==> config.mk <==
export PLATFORM = asap7
export DESIGN_NAME = imem_loadable
export DESIGN_NICKNAME = d
export VERILOG_FILES = /design/src/rtl/imem_pkg.sv /design/src/rtl/imem_ram.sv /design/src/rtl/imem_loadable.sv
export SDC_FILE = /design/constraint.sdc
export NUM_CORES = 1
export LEC_CHECK = 0
export ABC_AREA = 1
export BUFFER_PORTS_ARGS = -buffer_cell BUFx2_ASAP7_75t_R
export CAP_MARGIN = 10
export CORE_MARGIN = 1
export CORE_UTILIZATION = 35
export CORNER = BC
export CTS_BUF_LIST = BUFx4_ASAP7_75t_R BUFx8_ASAP7_75t_R
export CTS_CLUSTER_DIAMETER = 15
export DETAILED_ROUTE_END_ITERATION = 16
export SYNTH_ARGS = -nofsm -noshare
export SYNTH_HDL_FRONTEND = slang
export SYNTH_SLANG_ARGS = --single-unit
==> constraint.sdc <==
# times in ps, capacitances in fF
create_clock -name clk -period 590 [get_ports clk]
set_input_delay 59 -clock clk [delete_from_list [all_inputs] [get_ports clk]]
set_output_delay 59 -clock clk [all_outputs]
set_load 0.5 [all_outputs]
==> src/rtl/imem_pkg.sv <==
`default_nettype none
// ============================================================================
// Module      : imem_pkg
// Description : Shared definitions for the loadable instruction memory:
//               controller state encoding, the built-in default program
//               image and the even-parity helper used when parity storage
//               is compiled in (macro IMEM_PARITY_EN).
// Revision    : 1.0 - initial release
// ============================================================================
package imem_pkg;

    // Controller states
    localparam logic [1:0] c_ST_INIT = 2'd0;
    localparam logic [1:0] c_ST_RUN  = 2'd1;
    localparam logic [1:0] c_ST_LOAD = 2'd2;

    // Built-in default program occupying addresses 0..4; every other
    // address initialises to zero.
    localparam int unsigned c_IMG_WORDS = 5;
    localparam logic [7:0]  c_IMG_0     = 8'h44;
    localparam logic [7:0]  c_IMG_1     = 8'h49;
    localparam logic [7:0]  c_IMG_2     = 8'h18;
    localparam logic [7:0]  c_IMG_3     = 8'h89;
    localparam logic [7:0]  c_IMG_4     = 8'hC3;

    function automatic logic [7:0] default_word(input int unsigned idx);
        logic [7:0] word;
        case (idx)
            0:       word = c_IMG_0;
            1:       word = c_IMG_1;
            2:       word = c_IMG_2;
            3:       word = c_IMG_3;
            4:       word = c_IMG_4;
            default: word = 8'h00;
        endcase
        return word;
    endfunction

    // Even parity: the returned bit makes the total number of ones even.
    // Words are zero-extended to 64 bits, which does not alter parity, so
    // this serves any DATA_W up to 64.
    function automatic logic even_parity(input logic [63:0] word);
        return ^word;
    endfunction

endpackage
`default_nettype wire

==> src/rtl/imem_ram.sv <==
`default_nettype none
// ============================================================================
// Module      : imem_ram
// Description : Single-port synchronous RAM, DEPTH x WIDTH, with write
//               enable and a registered read port. The read register only
//               updates on i_re, so its value is held between reads.
//   clk     in   clock
//   rst     in   synchronous active-high reset (clears read register only)
//   i_we    in   write enable
//   i_re    in   read enable
//   i_addr  in   shared read/write address
//   i_wdata in   write data
//   o_rdata out  registered read data
// Revision    : 1.0 - initial release
// ============================================================================
module imem_ram #(
    parameter int WIDTH = 8,
    parameter int DEPTH = 16,
    parameter int IDX_W = 4
) (
    input  logic             clk,
    input  logic             rst,
    input  logic             i_we,
    input  logic             i_re,
    input  logic [IDX_W-1:0] i_addr,
    input  logic [WIDTH-1:0] i_wdata,
    output logic [WIDTH-1:0] o_rdata
);

    logic [WIDTH-1:0] r_mem [DEPTH];
    logic [WIDTH-1:0] r_rdata;

    // Storage array has no reset; contents are rebuilt by the INIT sweep.
    always_ff @(posedge clk) begin
        if (i_we) begin
            r_mem[i_addr] <= i_wdata;
        end
    end

    always_ff @(posedge clk) begin
        if (rst) begin
            r_rdata <= '0;
        end else if (i_re) begin
            r_rdata <= r_mem[i_addr];
        end
    end

    assign o_rdata = r_rdata;

endmodule
`default_nettype wire

==> src/rtl/imem_loadable.sv <==
`default_nettype none
// ============================================================================
// Module      : imem_loadable
// Description : Writable instruction memory. After reset it copies the
//               default program into RAM (INIT, one word per cycle), then
//               serves 1-cycle-latency fetches (RUN). A valid/ready load
//               port (LOAD) replaces words starting at ld_base, wrapping at
//               DEPTH. Optional macro IMEM_PARITY_EN adds one even-parity
//               bit per word, checked on fetch and reported on par_err.
//   clk, reset              clock, synchronous active-high reset
//   rd_en, rd_addr          fetch request / address
//   instr, instr_valid      fetched word / one-cycle fresh-result pulse
//   rd_err                  fetch address was >= DEPTH
//   busy                    INIT or LOAD in progress, fetches dropped
//   ld_start, ld_base       begin a load at ld_base (RUN only)
//   ld_valid, ld_data       load word handshake
//   ld_last, ld_ready       final word marker / load port ready
//   par_err                 stored parity mismatch on the fetched word
// Revision    : 1.0 - initial release
// ============================================================================
module imem_loadable
    import imem_pkg::*;
#(
    parameter int DATA_W = 8,
    parameter int ADDR_W = 8,
    parameter int DEPTH  = 16
) (
    input  logic              clk,
    input  logic              reset,
    input  logic              rd_en,
    input  logic [ADDR_W-1:0] rd_addr,
    output logic [DATA_W-1:0] instr,
    output logic              instr_valid,
    output logic              rd_err,
    output logic              busy,
    input  logic              ld_start,
    input  logic [ADDR_W-1:0] ld_base,
    input  logic              ld_valid,
    input  logic [DATA_W-1:0] ld_data,
    input  logic              ld_last,
    output logic              ld_ready,
    output logic              par_err
);

    localparam int c_IDX_W = $clog2(DEPTH);
`ifdef IMEM_PARITY_EN
    localparam int c_RAM_W = DATA_W + 1;
`else
    localparam int c_RAM_W = DATA_W;
`endif
    localparam logic [ADDR_W-1:0] c_LAST    = ADDR_W'(DEPTH - 1);
    localparam logic [ADDR_W-1:0] c_ONE     = ADDR_W'(1);
    // One extra bit so DEPTH == 2**ADDR_W is representable.
    localparam logic [ADDR_W:0]   c_DEPTH_X = (ADDR_W + 1)'(DEPTH);

    logic [1:0]         r_state;
    logic [1:0]         w_state_nxt;
    logic [ADDR_W-1:0]  r_ptr;
    logic [ADDR_W-1:0]  w_ptr_nxt;
    logic               r_instr_valid;
    logic               r_rd_err;

    logic               w_rd_in_range;
    logic               w_base_in_range;
    logic               w_fetch;
    logic               w_ld_accept;
    logic               w_we;
    logic               w_re;
    logic [c_IDX_W-1:0] w_addr;
    logic [DATA_W-1:0]  w_wdata_raw;
    logic [c_RAM_W-1:0] w_wdata;
    logic [c_RAM_W-1:0] w_rdata;

    assign w_rd_in_range   = ({1'b0, rd_addr} < c_DEPTH_X);
    assign w_base_in_range = ({1'b0, ld_base} < c_DEPTH_X);

    // A load request in the same cycle takes priority over a fetch.
    assign w_fetch     = (r_state == c_ST_RUN) && rd_en && !ld_start;
    assign w_ld_accept = (r_state == c_ST_LOAD) && ld_valid;

    // ------------------------------------------------------------------
    // State machine
    // ------------------------------------------------------------------
    always_ff @(posedge clk) begin
        if (reset) begin
            r_state <= c_ST_INIT;
            r_ptr   <= '0;
        end else begin
            r_state <= w_state_nxt;
            r_ptr   <= w_ptr_nxt;
        end
    end

    always_comb begin
        w_state_nxt = r_state;
        w_ptr_nxt   = r_ptr;
        case (r_state)
            c_ST_INIT: begin
                if (r_ptr == c_LAST) begin
                    w_state_nxt = c_ST_RUN;
                    w_ptr_nxt   = '0;
                end else begin
                    w_ptr_nxt = r_ptr + c_ONE;
                end
            end
            c_ST_RUN: begin
                if (ld_start) begin
                    w_state_nxt = c_ST_LOAD;
                    w_ptr_nxt   = w_base_in_range ? ld_base : '0;
                end
            end
            c_ST_LOAD: begin
                if (ld_valid) begin
                    w_ptr_nxt = (r_ptr == c_LAST) ? '0 : (r_ptr + c_ONE);
                    if (ld_last) begin
                        w_state_nxt = c_ST_RUN;
                    end
                end
            end
            default: begin
                w_state_nxt = c_ST_INIT;
                w_ptr_nxt   = '0;
            end
        endcase
    end

    // ------------------------------------------------------------------
    // RAM port: writes come from the pointer (INIT sweep or load), reads
    // from the fetch address. Writes never occur in RUN, so the single
    // port is never contended.
    // ------------------------------------------------------------------
    assign w_we   = (r_state == c_ST_INIT) || w_ld_accept;
    assign w_re   = w_fetch && w_rd_in_range;
    assign w_addr = w_we ? r_ptr[c_IDX_W-1:0] : rd_addr[c_IDX_W-1:0];

    assign w_wdata_raw = (r_state == c_ST_INIT)
                       ? DATA_W'(default_word(32'(r_ptr)))
                       : ld_data;

`ifdef IMEM_PARITY_EN
    assign w_wdata = {even_parity(64'(w_wdata_raw)), w_wdata_raw};
`else
    assign w_wdata = w_wdata_raw;
`endif

    imem_ram #(
        .WIDTH (c_RAM_W),
        .DEPTH (DEPTH),
        .IDX_W (c_IDX_W)
    ) u_ram (
        .clk     (clk),
        .rst     (reset),
        .i_we    (w_we),
        .i_re    (w_re),
        .i_addr  (w_addr),
        .i_wdata (w_wdata),
        .o_rdata (w_rdata)
    );

    // ------------------------------------------------------------------
    // Fetch status; rd_err is held alongside the data until the next
    // accepted fetch, and masks the (stale) RAM output to zero.
    // ------------------------------------------------------------------
    always_ff @(posedge clk) begin
        if (reset) begin
            r_instr_valid <= 1'b0;
            r_rd_err      <= 1'b0;
        end else begin
            r_instr_valid <= w_fetch;
            if (w_fetch) begin
                r_rd_err <= !w_rd_in_range;
            end
        end
    end

    assign instr       = r_rd_err ? '0 : w_rdata[DATA_W-1:0];
    assign instr_valid = r_instr_valid;
    assign rd_err      = r_rd_err;
    assign busy        = (r_state != c_ST_RUN);
    assign ld_ready    = (r_state == c_ST_LOAD);

`ifdef IMEM_PARITY_EN
    assign par_err = r_instr_valid && !r_rd_err &&
                     (even_parity(64'(w_rdata[DATA_W-1:0])) != w_rdata[DATA_W]);
`else
    assign par_err = 1'b0;
`endif

endmodule
`default_nettype wire
# After elaboration in Yosys (flattened, before gate mapping)
# Memories as Yosys holds them, arrays and structs flattened. A register that Yosys moved wholly into a read port is not among the register bits.
# Index checks and enable logic that the tools add are counted.
[op_classes]
n_mux = 16
n_eq_ne = 12
add_sub_neg = 1
order_cmp = 2
n_reduce_logical = 11
[ops]
columns = ["operator", "count"]
rows = [
  ["8-bit two-way mux", 6],
  ["8-bit case mux with 5 select lines", 1],
  ["8-bit case mux with 3 select lines", 1],
  ["8-bit by 2-bit == test with 1-bit output (second input constant)", 2],
  ["8-bit by 5-bit < comparator with 1-bit output (second input constant)", 2],
  ["8-bit by 1-bit adder with 8-bit output (second input constant)", 1],
  ["8-bit by 1-bit == test with 1-bit output (second input constant)", 1],
  ["8-bit by 3-bit == test with 1-bit output (second input constant)", 1],
  ["8-bit by 4-bit == test with 1-bit output (second input constant)", 1],
  ["8-bit zero test", 1],
  ["2-bit two-way mux", 4],
  ["2-bit inequality test (second input constant)", 4],
  ["2-bit case mux with 3 select lines", 1],
  ["1-bit logical AND", 4],
  ["4-bit two-way mux", 1],
  ["4-bit AND reduction", 1],
  ["2-bit by 1-bit == test with 1-bit output (second input constant)", 1],
  ["2-bit == test (second input constant)", 1],
  ["1-bit zero test", 2],
  ["2-bit zero test", 1],
  ["1-bit two-way mux", 2],
  ["2-bit by 1-bit inequality test with 1-bit output (second input constant)", 1],
  ["2-bit AND reduction", 1],
  ["1-bit logical OR", 1],
]
[word_totals]
reg_bits = 12
wordCells = 47
out_inout_bits = 13
mem_count = 1
ramBits = 128
[memory_table]
columns = ["name", "words", "width", "read_ports", "rd_clocked_by_memory_dff", "wr", "line", "text"]
rows = [
  ["u_ram.r_mem", 16, 8, 1, 1, 1, "imem_ram.sv:30", "logic [WIDTH-1:0] r_mem [DEPTH];"],
]

# Depth between registers and ports, before layout
# Gate-level depths: netlist of run 1.
[logic_depth]
word_depth = 5
depth_mapped = 14
ltp_nobuf = 10

# Cells and area by module
# A second synthesis of run 1 with hierarchy kept.
[hier_totals]
hier_cells = 893
area_unflattened_um2 = 114.963
[by_module_without_submodules]
columns = ["module", "cells_per_inst", "instances", "area_each_um2"]
rows = [
  ["imem_ram", 747, 1, 98.532],
  ["imem_loadable", 146, 1, 16.432],
]

# Least setup slack after synthesis of run 1
# OpenSTA, ideal clock, no wires.
[synth_timing]
kind = "in2reg"
startpoint = "in ld_valid"
endpoint = "mem u_ram.r_mem[9][6]"
arrival_time_ps = 234.2
setup_ps = 15.1
setup_slack_ps = 340.7
t_required_ps = 574.9
stages = 12
cell_sequence = "OAI21x1 BUFx6f OA21x2 INVx2 NAND2x2 INVx6 BUFx12f NAND2x2 INVx4 BUFx6f NOR2x1 AO21x2"
[synth_between]
elab_chain_len = 4
elab_cells_between_ends = 5
cone_classes = "mux (3); reduce/logical (2)"
[synth_rtl]
columns = ["item", "line", "text"]
rows = [
  ["start: declaration", "imem_loadable.sv:38", "input logic ld_valid,"],
  ["1-bit logical AND *", "imem_loadable.sv:79", "assign w_ld_accept = (r_state == c_ST_LOAD) && ld_valid;"],
  ["1-bit logical OR *", "imem_loadable.sv:132", "assign w_we = (r_state == c_ST_INIT) || w_ld_accept;"],
  ["1-bit two-way mux", "imem_ram.sv:35", "if (i_we) begin"],
  ["1-bit two-way mux (implied by the code)", "imem_ram.sv:36", "r_mem[i_addr] <= i_wdata;"],
  ["end: declaration", "imem_ram.sv:30", ""],
]
# Every way passes the cells marked *; elsewhere a longest branch is shown, timed or not.

# Worst setup path in the final report of run 1
[layout_timing]
startpoint = "reg r_state[1]"
endpoint = "reg u_ram.r_rdata[1], in the netlist u_ram.o_rdata[1] (read register of u_ram.r_mem)"
[layout_between]
elab_chain_len = 4
elab_cells_between_ends = 9
cone_classes = "eq/ne (2); mux (1); reduce/logical (6)"
[layout_rtl]
columns = ["item", "line", "text"]
rows = [
  ["start: declaration", "imem_loadable.sv:56", "logic [1:0] r_state;"],
  ["start signal: assignment", "imem_loadable.sv:86", "r_state <= c_ST_INIT;"],
  ["start signal: assignment", "imem_loadable.sv:89", "r_state <= w_state_nxt;"],
  ["2-bit == test / 2-bit by 1-bit == test with 1-bit output (equally long branches)", "imem_loadable.sv:79, imem_loadable.sv:78", ""],
  ["1-bit logical AND (on tied branches)", "imem_loadable.sv:79, imem_loadable.sv:78", ""],
  ["1-bit logical OR / 1-bit logical AND (equally long branches)", "imem_loadable.sv:132, imem_loadable.sv:78", ""],
  ["4-bit two-way mux / 1-bit logical AND (equally long branches)", "imem_loadable.sv:134, imem_loadable.sv:133", ""],
  ["end: declaration", "imem_ram.sv:31", "logic [WIDTH-1:0] r_rdata;"],
]
# Several ways; a longest one is shown, not always the timed one.
# A chain may end at the register's enable or synchronous reset.

==> results of run 1 <==
-- flip-flops by register name, indices dropped and copies added, names as in the netlist --
| name | count |
|---|---|
| instr_valid | 1 |
| r_ptr | 8 |
| r_state | 2 |
| rd_err | 1 |
| u_ram.o_rdata | 8 |
| u_ram.r_mem | 128 |
-- cells in the final DEF (no fill, tap or decap), drive strengths merged --
master,netlist,routed
AND3,11,11
TIELO,1,1
AOI21,140,140
AND4,1,1
AND2,9,9
INV,50,61
AO22,1,1
DFFHQN,148,148
OA21,6,6
AOI22,3,3
XOR2,2,2
BUF,67,66
NOR2,139,139
NAND3,1,1
AOI211,1,1
AO21,148,148
AND5,1,1
NOR3,9,9
OR4,2,2
AO221,2,2
AO32,3,3
NAND2,43,43
OR2,1,1
OA211,1,1
OAI21,98,98
-- power breakdown --
group	switching [uW]	internal, uW	total, uW
combinational	739	468	1210
sequential	136	671	808
clock	157	161	318
total	1030	1300	2330
-- cell type report --
cell class	count	area (um2)	share of cell area (%)
Multi-Input combinational cell	622	64.4	52.8
Tie cell	1	0.0437	0.0358
Sequential cell	148	43.2	35.3
Inverter	50	2.81	2.30
Clock inverter	11	0.948	0.776
Clock buffer	21	3.46	2.83
Tap cell	134	3.91	3.20
Timing Repair Buffer	45	3.34	2.73
-- cell usage after synthesis, types with 9 or more instances --
cell | instances | share of area (%)
DFFHQNx1 | 148 | 37
AOI21x1 | 140 | 14
NOR2x1 | 139 | 10
AO21x1 | 120 | 9.0
OAI21x1 | 98 | 9.8
BUFx2 | 43 | 2.7
AO21x2 | 28 | 2.4
INVx1 | 28 | 1.0
NAND2x1 | 28 | 2.1
NAND2x2 | 15 | 1.9
INVx2 | 13 | 0.65
BUFx3 | 12 | 0.90
AND3x1 | 11 | 0.82
AND2x2 | 9 | 0.67
NOR3x1 | 9 | 1.2
-- layer usage --
layer	GRT usage [%]	part of all wire (%)	vias to the layer above
M5	1.53	1.9	0
M1	-	-	2999
M2	17.7	45	4221
M7	0	0	-
M3	13.5	47	262
M4	1.69	5.7	43
M6	0	0	0
-- worst max-delay path, cell delays in order (launching register included) --
cell and delay [ps]:
DFFHQNx1 58, OAI21x1 59, NAND2x2 71, NAND2x1 83, NOR2x1 20, OAI21x1 15, OAI21x1 12, AOI21x1 11
AOI21x1 11
-- through the flow --
| step | instances | cell area, um2 |
|---|---|---|
| floorplan | 888 | 117 |
| global route | 1032 | 122 |
| global placement | 1000 | 118 |
| CTS | 1032 | 122 |
| finish | 1032 | 122 |
| detailed placement | 1000 | 118 |
-- worst paths after layout --
path | to | depth (start not counted)
setup / recovery | u_ram.o_rdata[1]$_SDFFE_PP0P_ | 8
hold / removal | rd_err$_SDFFE_PP0P_ | 2
setup reg to reg | u_ram.o_rdata[1]$_SDFFE_PP0P_ | 8
hold reg to reg | rd_err$_SDFFE_PP0P_ | 1
-- logic make-up after synthesis --
logic type	after synthesis	synth area share, %
AOI/OAI and AO/OA	403	37.0
and+or+nand+nor	217	17.7
DFF	148	36.9
buffers and inverters	117	8.08
xor gates and xnor gates	2	0.274
other	1	0.0374
==> reports/metrics.yaml, run 1 <==
finalHoldViolCount: 0
finalSetupViolations: 0
synth_area_um2: 117
die_h_um: 20.3
cts.sinks: 148
period_share_pct: 62.6
gr-total-overflow: 0
syn_to_final_growth_pct: 4.49
cts_buffer_depth: 2
cts_max_level: 4
status: "completed"
initial_core_util_pct: 35.5
total_power_uw: 2330
skew_ps: 5.95
cts_tree: "built"
r2r-start: "r_state[1]$_SDFFE_PP0P_"
dp_hpwl_um: 1580
synth_cell_types: 34
gp_congestion: 0.561
fillers: 1597
ys_seq_area_share_pct: 36.9
drtPass1Iterations: 4
cap_viol_max_count: 0
ys_warn_count: 1
setup_tns_ps: 0
track_usage_pct: 7.09
ys_ff_latch: 148
crit_arrival_ps: 424
grt_start_max_net_pins: 51
cp.required_ps: 645
worstHoldPathType: "input port to flop"
detail_route.wl_per_cell_um: 2.26
p_leak_uw: 0.0684
holdWs_ps: 21.3
grt_setup_unrepaired: "false"
cp-start-kind: "flop"
max_freq_ghz: 2.71
clk_latency_ps: 61
slew_headroom_pct: 20.5
cts_buffers: 17
dr_wl_m3_um: 1100
cp_max_fo: 34
die-area_um2: 411
ant_nets: 0
grt_pass1_wl_um: 3690
drt-m2-wl_um: 1060
clk_pin_slew_ps: 15
fin_nets: 915
die_w_um: 20.3
reg2reg_setup_slack_ps: 221
io_pins: 43
initialDrtViolationCount: 152
fin_crit_ps: 369
std_cell_rows: 67
utilization_pct: 37.1
finalMaxSlewViolations: 0
finalWirelength_um: 2340
hold_buffers: 0
min_from: "reset"
route.detailed.drc: 0
irDropWorstVdd_mv: 5.49
synth_flop_cell: "DFFHQNx1"
async_flop_share_pct: 0
syn-num-nets: 918
worst_slew_pin_slew_ps: 254
worst_slack_ps: 221
post_drt_via_cell_ratio: 7.29
end_kind: "flop"
m4WireLength_um: 132
io_buffers: 41
drive_above_1_share_pct: 18.4
postCtsSetupBuffers: 0
vias: 7525
p_per_area_nw_per_um2: 19100
synthesis.instances: 888
coreArea_um2: 329
syn-mean-instance-area_um2: 0.132
startpoint: "r_state[1]$_SDFFE_PP0P_"
pre_cts_slack_ps: 226
criticalPathCategory: "flop to flop"
grt_pass1_vias: 6992
n_antenna_cell: 0
cts_root_buffer: "BUFx4"
cts_repair_resize_count: 0
No activity file was read; power rests on OpenSTA's default activity.
==> inputs of run 2 (changes only) <==
==> constraint.sdc (replaced) <==
# times in ps, capacitances in fF
create_clock -name clk -period 300 [get_ports clk]
set_input_delay 30 -clock clk [delete_from_list [all_inputs] [get_ports clk]]
set_output_delay 30 -clock clk [all_outputs]
set_load 0.5 [all_outputs]
==> run 2 against run 1 <==
Utilization grew 0.65 points. Clock power rose by 91%. Cell count rose by 2.1%. Via count grew 2.8%. Flip-flop and latch count is the same. Sequential share of layout area down 0.61 points. Die area stayed put. Sequential power rose by 94%. Register-to-register slack got worse by 190 ps. First-iteration DRC count decreased by 5.3%. Non-clock buffer count increased by 23. Critical path type unchanged. Highest routed layer unchanged.
==> reports/metrics.yaml, run 2 (same netlist as run 1, synthesis figures left out) <==
cts_buffers: 17
detail_route.wl_per_cell_um: 2.30
worstHoldPathType: "input port to flop"
power_switching_uw: 2080
die-area_um2: 411
cap_viol_max_count: 0
most-common-layout-cells: "DFFHQNx1, AOI21x1, NOR2x1, AO21x1, OAI21x1"
n_antenna_cell: 0
initial_core_util_pct: 35.5
io_buffers: 41
finalMaxSlewViolations: 0
finalSetupViolations: 0
largest_register: "u_ram.r_mem"
utilization_pct: 37.7
syn_to_final_growth_pct: 6.31
clk_pin_slew_ps: 17
irDropWorstVdd_mv: 8.61
max_freq_ghz: 3.76
setup_tns_ps: 0
p_per_area_nw_per_um2: 36800
largest_reg_flops: 128
cts_root_buffer: "BUFx4"
cp.required_ps: 350
die_h_um: 20.3
cp-start-kind: "flop"
grt_setup_unrepaired: "false"
clk_latency_ps: 62
vias: 7734
status: "completed"
finalWirelength_um: 2420
worst_slew_pin_slew_ps: 118
p_leak_uw: 0.0707
ant_nets: 0
slew_headroom_pct: 63.1
fillers: 1553
route.detailed.drc: 0
dp_hpwl_um: 1680
initialDrtViolationCount: 144
clock_power_share_pct: 13.3
p_sw_share_pct: 45.5
gr-total-overflow: 0
grt_pass1_wl_um: 3800
pwr-share-comb_pct: 52.3
end_kind: "flop"
cp_max_fo: 13
grt_pass1_vias: 7089
post_drt_via_cell_ratio: 7.34
layout_commonest_cell: "DFFHQNx1"
cts_repair_resize_count: 0
period_share_pct: 88.5
min_path_cells: 4
crit_arrival_ps: 315
cts_tree: "built"
cts.sinks: 148
register_area_um2: 43.2
postCtsSetupBuffers: 0
die_w_um: 20.3
fin_crit_ps: 266
p_int_uw: 2490
cts_buffer_depth: 2
gp_congestion: 0.569
grt_start_max_net_pins: 32
reg2reg_depth: 10
criticalPathCategory: "flop to flop"
p_seq_share_pct: 34.4
cts_max_level: 4
coreArea_um2: 329
drtPass1Iterations: 3
std_cell_rows: 67
multi_input_area_um2: 64.4
track_usage_pct: 7.39
finalHoldViolCount: 0
io_pins: 43
drive_above_1_share_pct: 20.3
skew_ps: 6.07
fin_nets: 938
-- run 2: final timing paths --
check	slack (ps)	start	end
max reg2reg	34	r_state[0]$_SDFFE_PP0P_	u_ram.r_mem[6][1]$_DFFE_PP_
min	2	rd_en	instr_valid$_SDFF_PP0_
min reg2reg	45	u_ram.r_mem[8][5]$_DFFE_PP_	u_ram.r_mem[8][5]$_DFFE_PP_
max	34	r_state[0]$_SDFFE_PP0P_	u_ram.r_mem[6][1]$_DFFE_PP_
-- run 2: layout make-up --
| cell class | instances | area share, % |
|---|---|---|
| Clock buffer | 17 | 2.34 |
| Timing Repair Buffer | 68 | 4.55 |
| Sequential cell | 148 | 34.7 |
| Clock inverter | 14 | 1.06 |
| Tie cell | 1 | 0.0352 |
| Multi-Input combinational cell | 622 | 51.9 |
| Tap cell | 134 | 3.15 |
| Inverter | 50 | 2.26 |
-- run 2: per-layer routing --
layer	track usage [%]	routed length [um]	vias up
M4	1.33	116	47
M7	0	0	-
M2	18.6	1110	4374
M1	-	-	3044
M5	1.86	51	0
M3	14.2	1150	269
M6	0	0	0
-- run 2: worst max-delay path, stage by stage (launching register included) --
cell and delay, ps:
DFFHQNx1 46, OAI21x1 37, NAND2x2 14, OA21x2 25, INVx4 9, NAND2x2 25
INVx6 18, NAND2x1 22, INVx2 27, NOR2x1 11, AO21x1 13
-- run 2: repair_timing --
item / in CTS / in global routing
endpoints found under the hold margin: 5 / 1
hold buffers: 6 / 1
endpoints found under the setup margin: 0 / 0
-- run 2: power by group through the flow --
stage,combinational (uW),sequential (uW),clock [uW]
6_report,2390,1570,607
3_3_place_gp,2380,1600,0
2_1_floorplan,2180,1580,0
3_5_place_dp,2390,1600,0
4_1_cts,2400,1570,614
5_1_grt,2510,1590,634
-- run 2: metrics by stage --
step / worst slack, ps / instances / instance area [um2] / hold slack (ps) / total power (uW)
detailed placement: 36.4 / 1016 / 120 / 40.7 / 3990
global placement: 37.6 / 1016 / 120 / 40.5 / 3980
CTS: 38.4 / 1053 / 124 / 2.02 / 4590
floorplan: 54.9 / 888 / 117 / 34.8 / 3760
global route: 25.4 / 1054 / 124 / 1.16 / 4740
finish: 34.4 / 1054 / 124 / 2.03 / 4570
==> inputs of run 3 (changes only) <==
--- a/config.mk
+++ b/config.mk
@@ -14,6 +14,7 @@
 export CTS_BUF_LIST = BUFx4_ASAP7_75t_R BUFx8_ASAP7_75t_R
 export CTS_CLUSTER_DIAMETER = 15
 export DETAILED_ROUTE_END_ITERATION = 16
+export PLACE_DENSITY = 0.57
 export SYNTH_ARGS = -nofsm -noshare
 export SYNTH_HDL_FRONTEND = slang
 export SYNTH_SLANG_ARGS = --single-unit
==> run 3 against run 2 <==
Flip-flop and latch count unchanged. Non-clock buffer count up 4. Critical path depth unchanged. Cell area up 0.72%. First-iteration DRC count up 19%. Sequential share of layout area down 0.25 points. Register-to-register slack worse by 17 ps. Global-route usage up 0.060 points. Via count down 0.92%. Count of clock-buffer cells in the layout up 1. Combinational power about the same. Cell count up 0.38%.
==> reports/metrics.yaml, run 3 (same netlist as run 1, synthesis figures left out) <==
n_antenna_cell: 0
setup_tns_ps: 0
end_kind: "flop"
grt_start_max_net_pins: 41
cts_buffer_depth: 2
crit_chain: "OAI21x1 > NAND2x1 > OA21x2 > INVx2 > NAND2x2 > INVx6 > NAND2x2 > INVx2 > NOR2x1 > AO21x1"
clk_pin_slew_ps: 19
coreArea_um2: 329
crit_end: "u_ram.r_mem[12][6]$_DFFE_PP_"
cts_max_level: 4
grt_setup_unrepaired: "false"
post_dp_cell_area_um2: 120
dr_wl_m3_um: 1140
max_stage_delay_ps: 55
slowest_stage: "DFFHQNx1"
cap_viol_max_count: 0
ant_nets: 0
max_freq_ghz: 3.53
cp.depth: 10
postCtsSetupBuffers: 0
die_w_um: 20.3
status: "completed"
register_area_um2: 43.2
largest_reg_flops: 128
worstHoldPathType: "input port to flop"
drt-m2-wl_um: 1110
fin_nets: 942
multi_input_area_um2: 64.4
clk_latency_ps: 60
vias: 7663
r2r-start: "r_state[0]$_SDFFE_PP0P_"
io_pins: 43
initial_core_util_pct: 35.5
p_per_area_nw_per_um2: 36500
grt_pass1_wl_um: 3820
p_leak_uw: 0.0713
finalHoldViolCount: 0
holdWs_ps: 1.70
initialDrtViolationCount: 171
cts_tree: "built"
crit_arrival_ps: 333
cts_buffers: 17
worst_r2r_endpoint: "u_ram.r_mem[12][6]$_DFFE_PP_"
reg2reg_depth: 10
largest_register: "u_ram.r_mem"
worst_slack_ps: 17.0
route.detailed.drc: 0
instances_no_fill: 1058
fin_crit_ps: 283
critPathBufInv: 3
layout_commonest_cell: "DFFHQNx1"
track_usage_pct: 7.45
slew_headroom_pct: 63.4
grt_pass1_vias: 6996
post_drt_via_cell_ratio: 7.24
irDropWorstVdd_mv: 9.75
most-common-layout-cells: "DFFHQNx1, AOI21x1, NOR2x1, AO21x1, OAI21x1"
cts_root_buffer: "BUFx4"
std_cell_rows: 67
die-area_um2: 411
period_share_pct: 94.3
gp_congestion: 0.564
reg2reg_setup_slack_ps: 17
drive_above_1_share_pct: 20.7
cp-start-kind: "flop"
fin_area_um2: 125
finalSetupViolations: 0
m4WireLength_um: 134
dp_hpwl_um: 1710
cp.required_ps: 350
finalMaxSlewViolations: 0
drtPass1Iterations: 3
path_delay_family: "compound AO/OA/AOI/OAI gates"
fillers: 1560
detail_route.wl_per_cell_um: 2.31
worst_slew_pin_slew_ps: 117
die_h_um: 20.3
cts.sinks: 148
pre_cts_slack_ps: 21.1
io_buffers: 41
criticalPathCategory: "flop to flop"
skew_ps: 5.35
cp_max_fo: 12
gr-total-overflow: 0
startpoint: "r_state[0]$_SDFFE_PP0P_"
placedCellCount: 1020
syn_to_final_growth_pct: 7.07
finalWirelength_um: 2450
run 3: cell type report:
cell class | instances | area share, %
well taps | 134 | 3.12
repair buffers | 72 | 4.71
multi-input cells | 622 | 51.5
inverters | 50 | 2.25
flip-flops and latches | 148 | 34.5
clock buffers | 18 | 2.40
clock inverters | 13 | 1.49
tie cells | 1 | 0.0350
run 3: what timing repair did:
action | 4_1_cts | 5_1_grt
gates resized for setup | 0 | 0
hold buffers | 7 | 0
endpoints found under the hold margin | 5 | 0
setup endpoints to repair | 0 | 0
run 3: how the worst min path moves through the flow:
stage	endpoint	from	cells after the start	slack, ps
6_report	rd_err$_SDFFE_PP0P_	reset	3	2
4_1_cts	rd_err$_SDFFE_PP0P_	reset	3	2
2_1_floorplan	u_ram.o_rdata[4]$_SDFFE_PP0P_	reset	2	35
3_5_place_dp	rd_err$_SDFFE_PP0P_	rd_err$_SDFFE_PP0P_	1	41
3_3_place_gp	rd_err$_SDFFE_PP0P_	rd_err$_SDFFE_PP0P_	1	41
5_1_grt	r_ptr[3]$_SDFFE_PP0P_	ld_base[3]	4	0.5
run 3: routing by layer:
layer | track usage, % | part of all wire (%)
M2 | 19.1 | 46
M3 | 13.9 | 47
M4 | 1.65 | 5.5
M5 | 1.71 | 2.2
M6 | 0 | 0
M7 | 0 | 0
run 3: tightest hold or removal path, cell delays in order:
cell and delay, ps:
BUFx2 10, BUFx2 23, AOI211x1 10
run 3: through the flow:
stage | total power (uW) | util, %
floorplan | 3760 | -
detailed placement | 3990 | 36.4
CTS | 4590 | 38.0
global placement | 3990 | 36.4
finish | 4570 | 38.0
global route | 4740 | 38.0
run 3: power by group:
| group | switching (uW) | total, uW | internal [uW] |
|---|---|---|---|
| Sequential | 255 | 1570 | 1320 |
| Combinational | 1490 | 2390 | 891 |
| Clock | 324 | 612 | 288 |
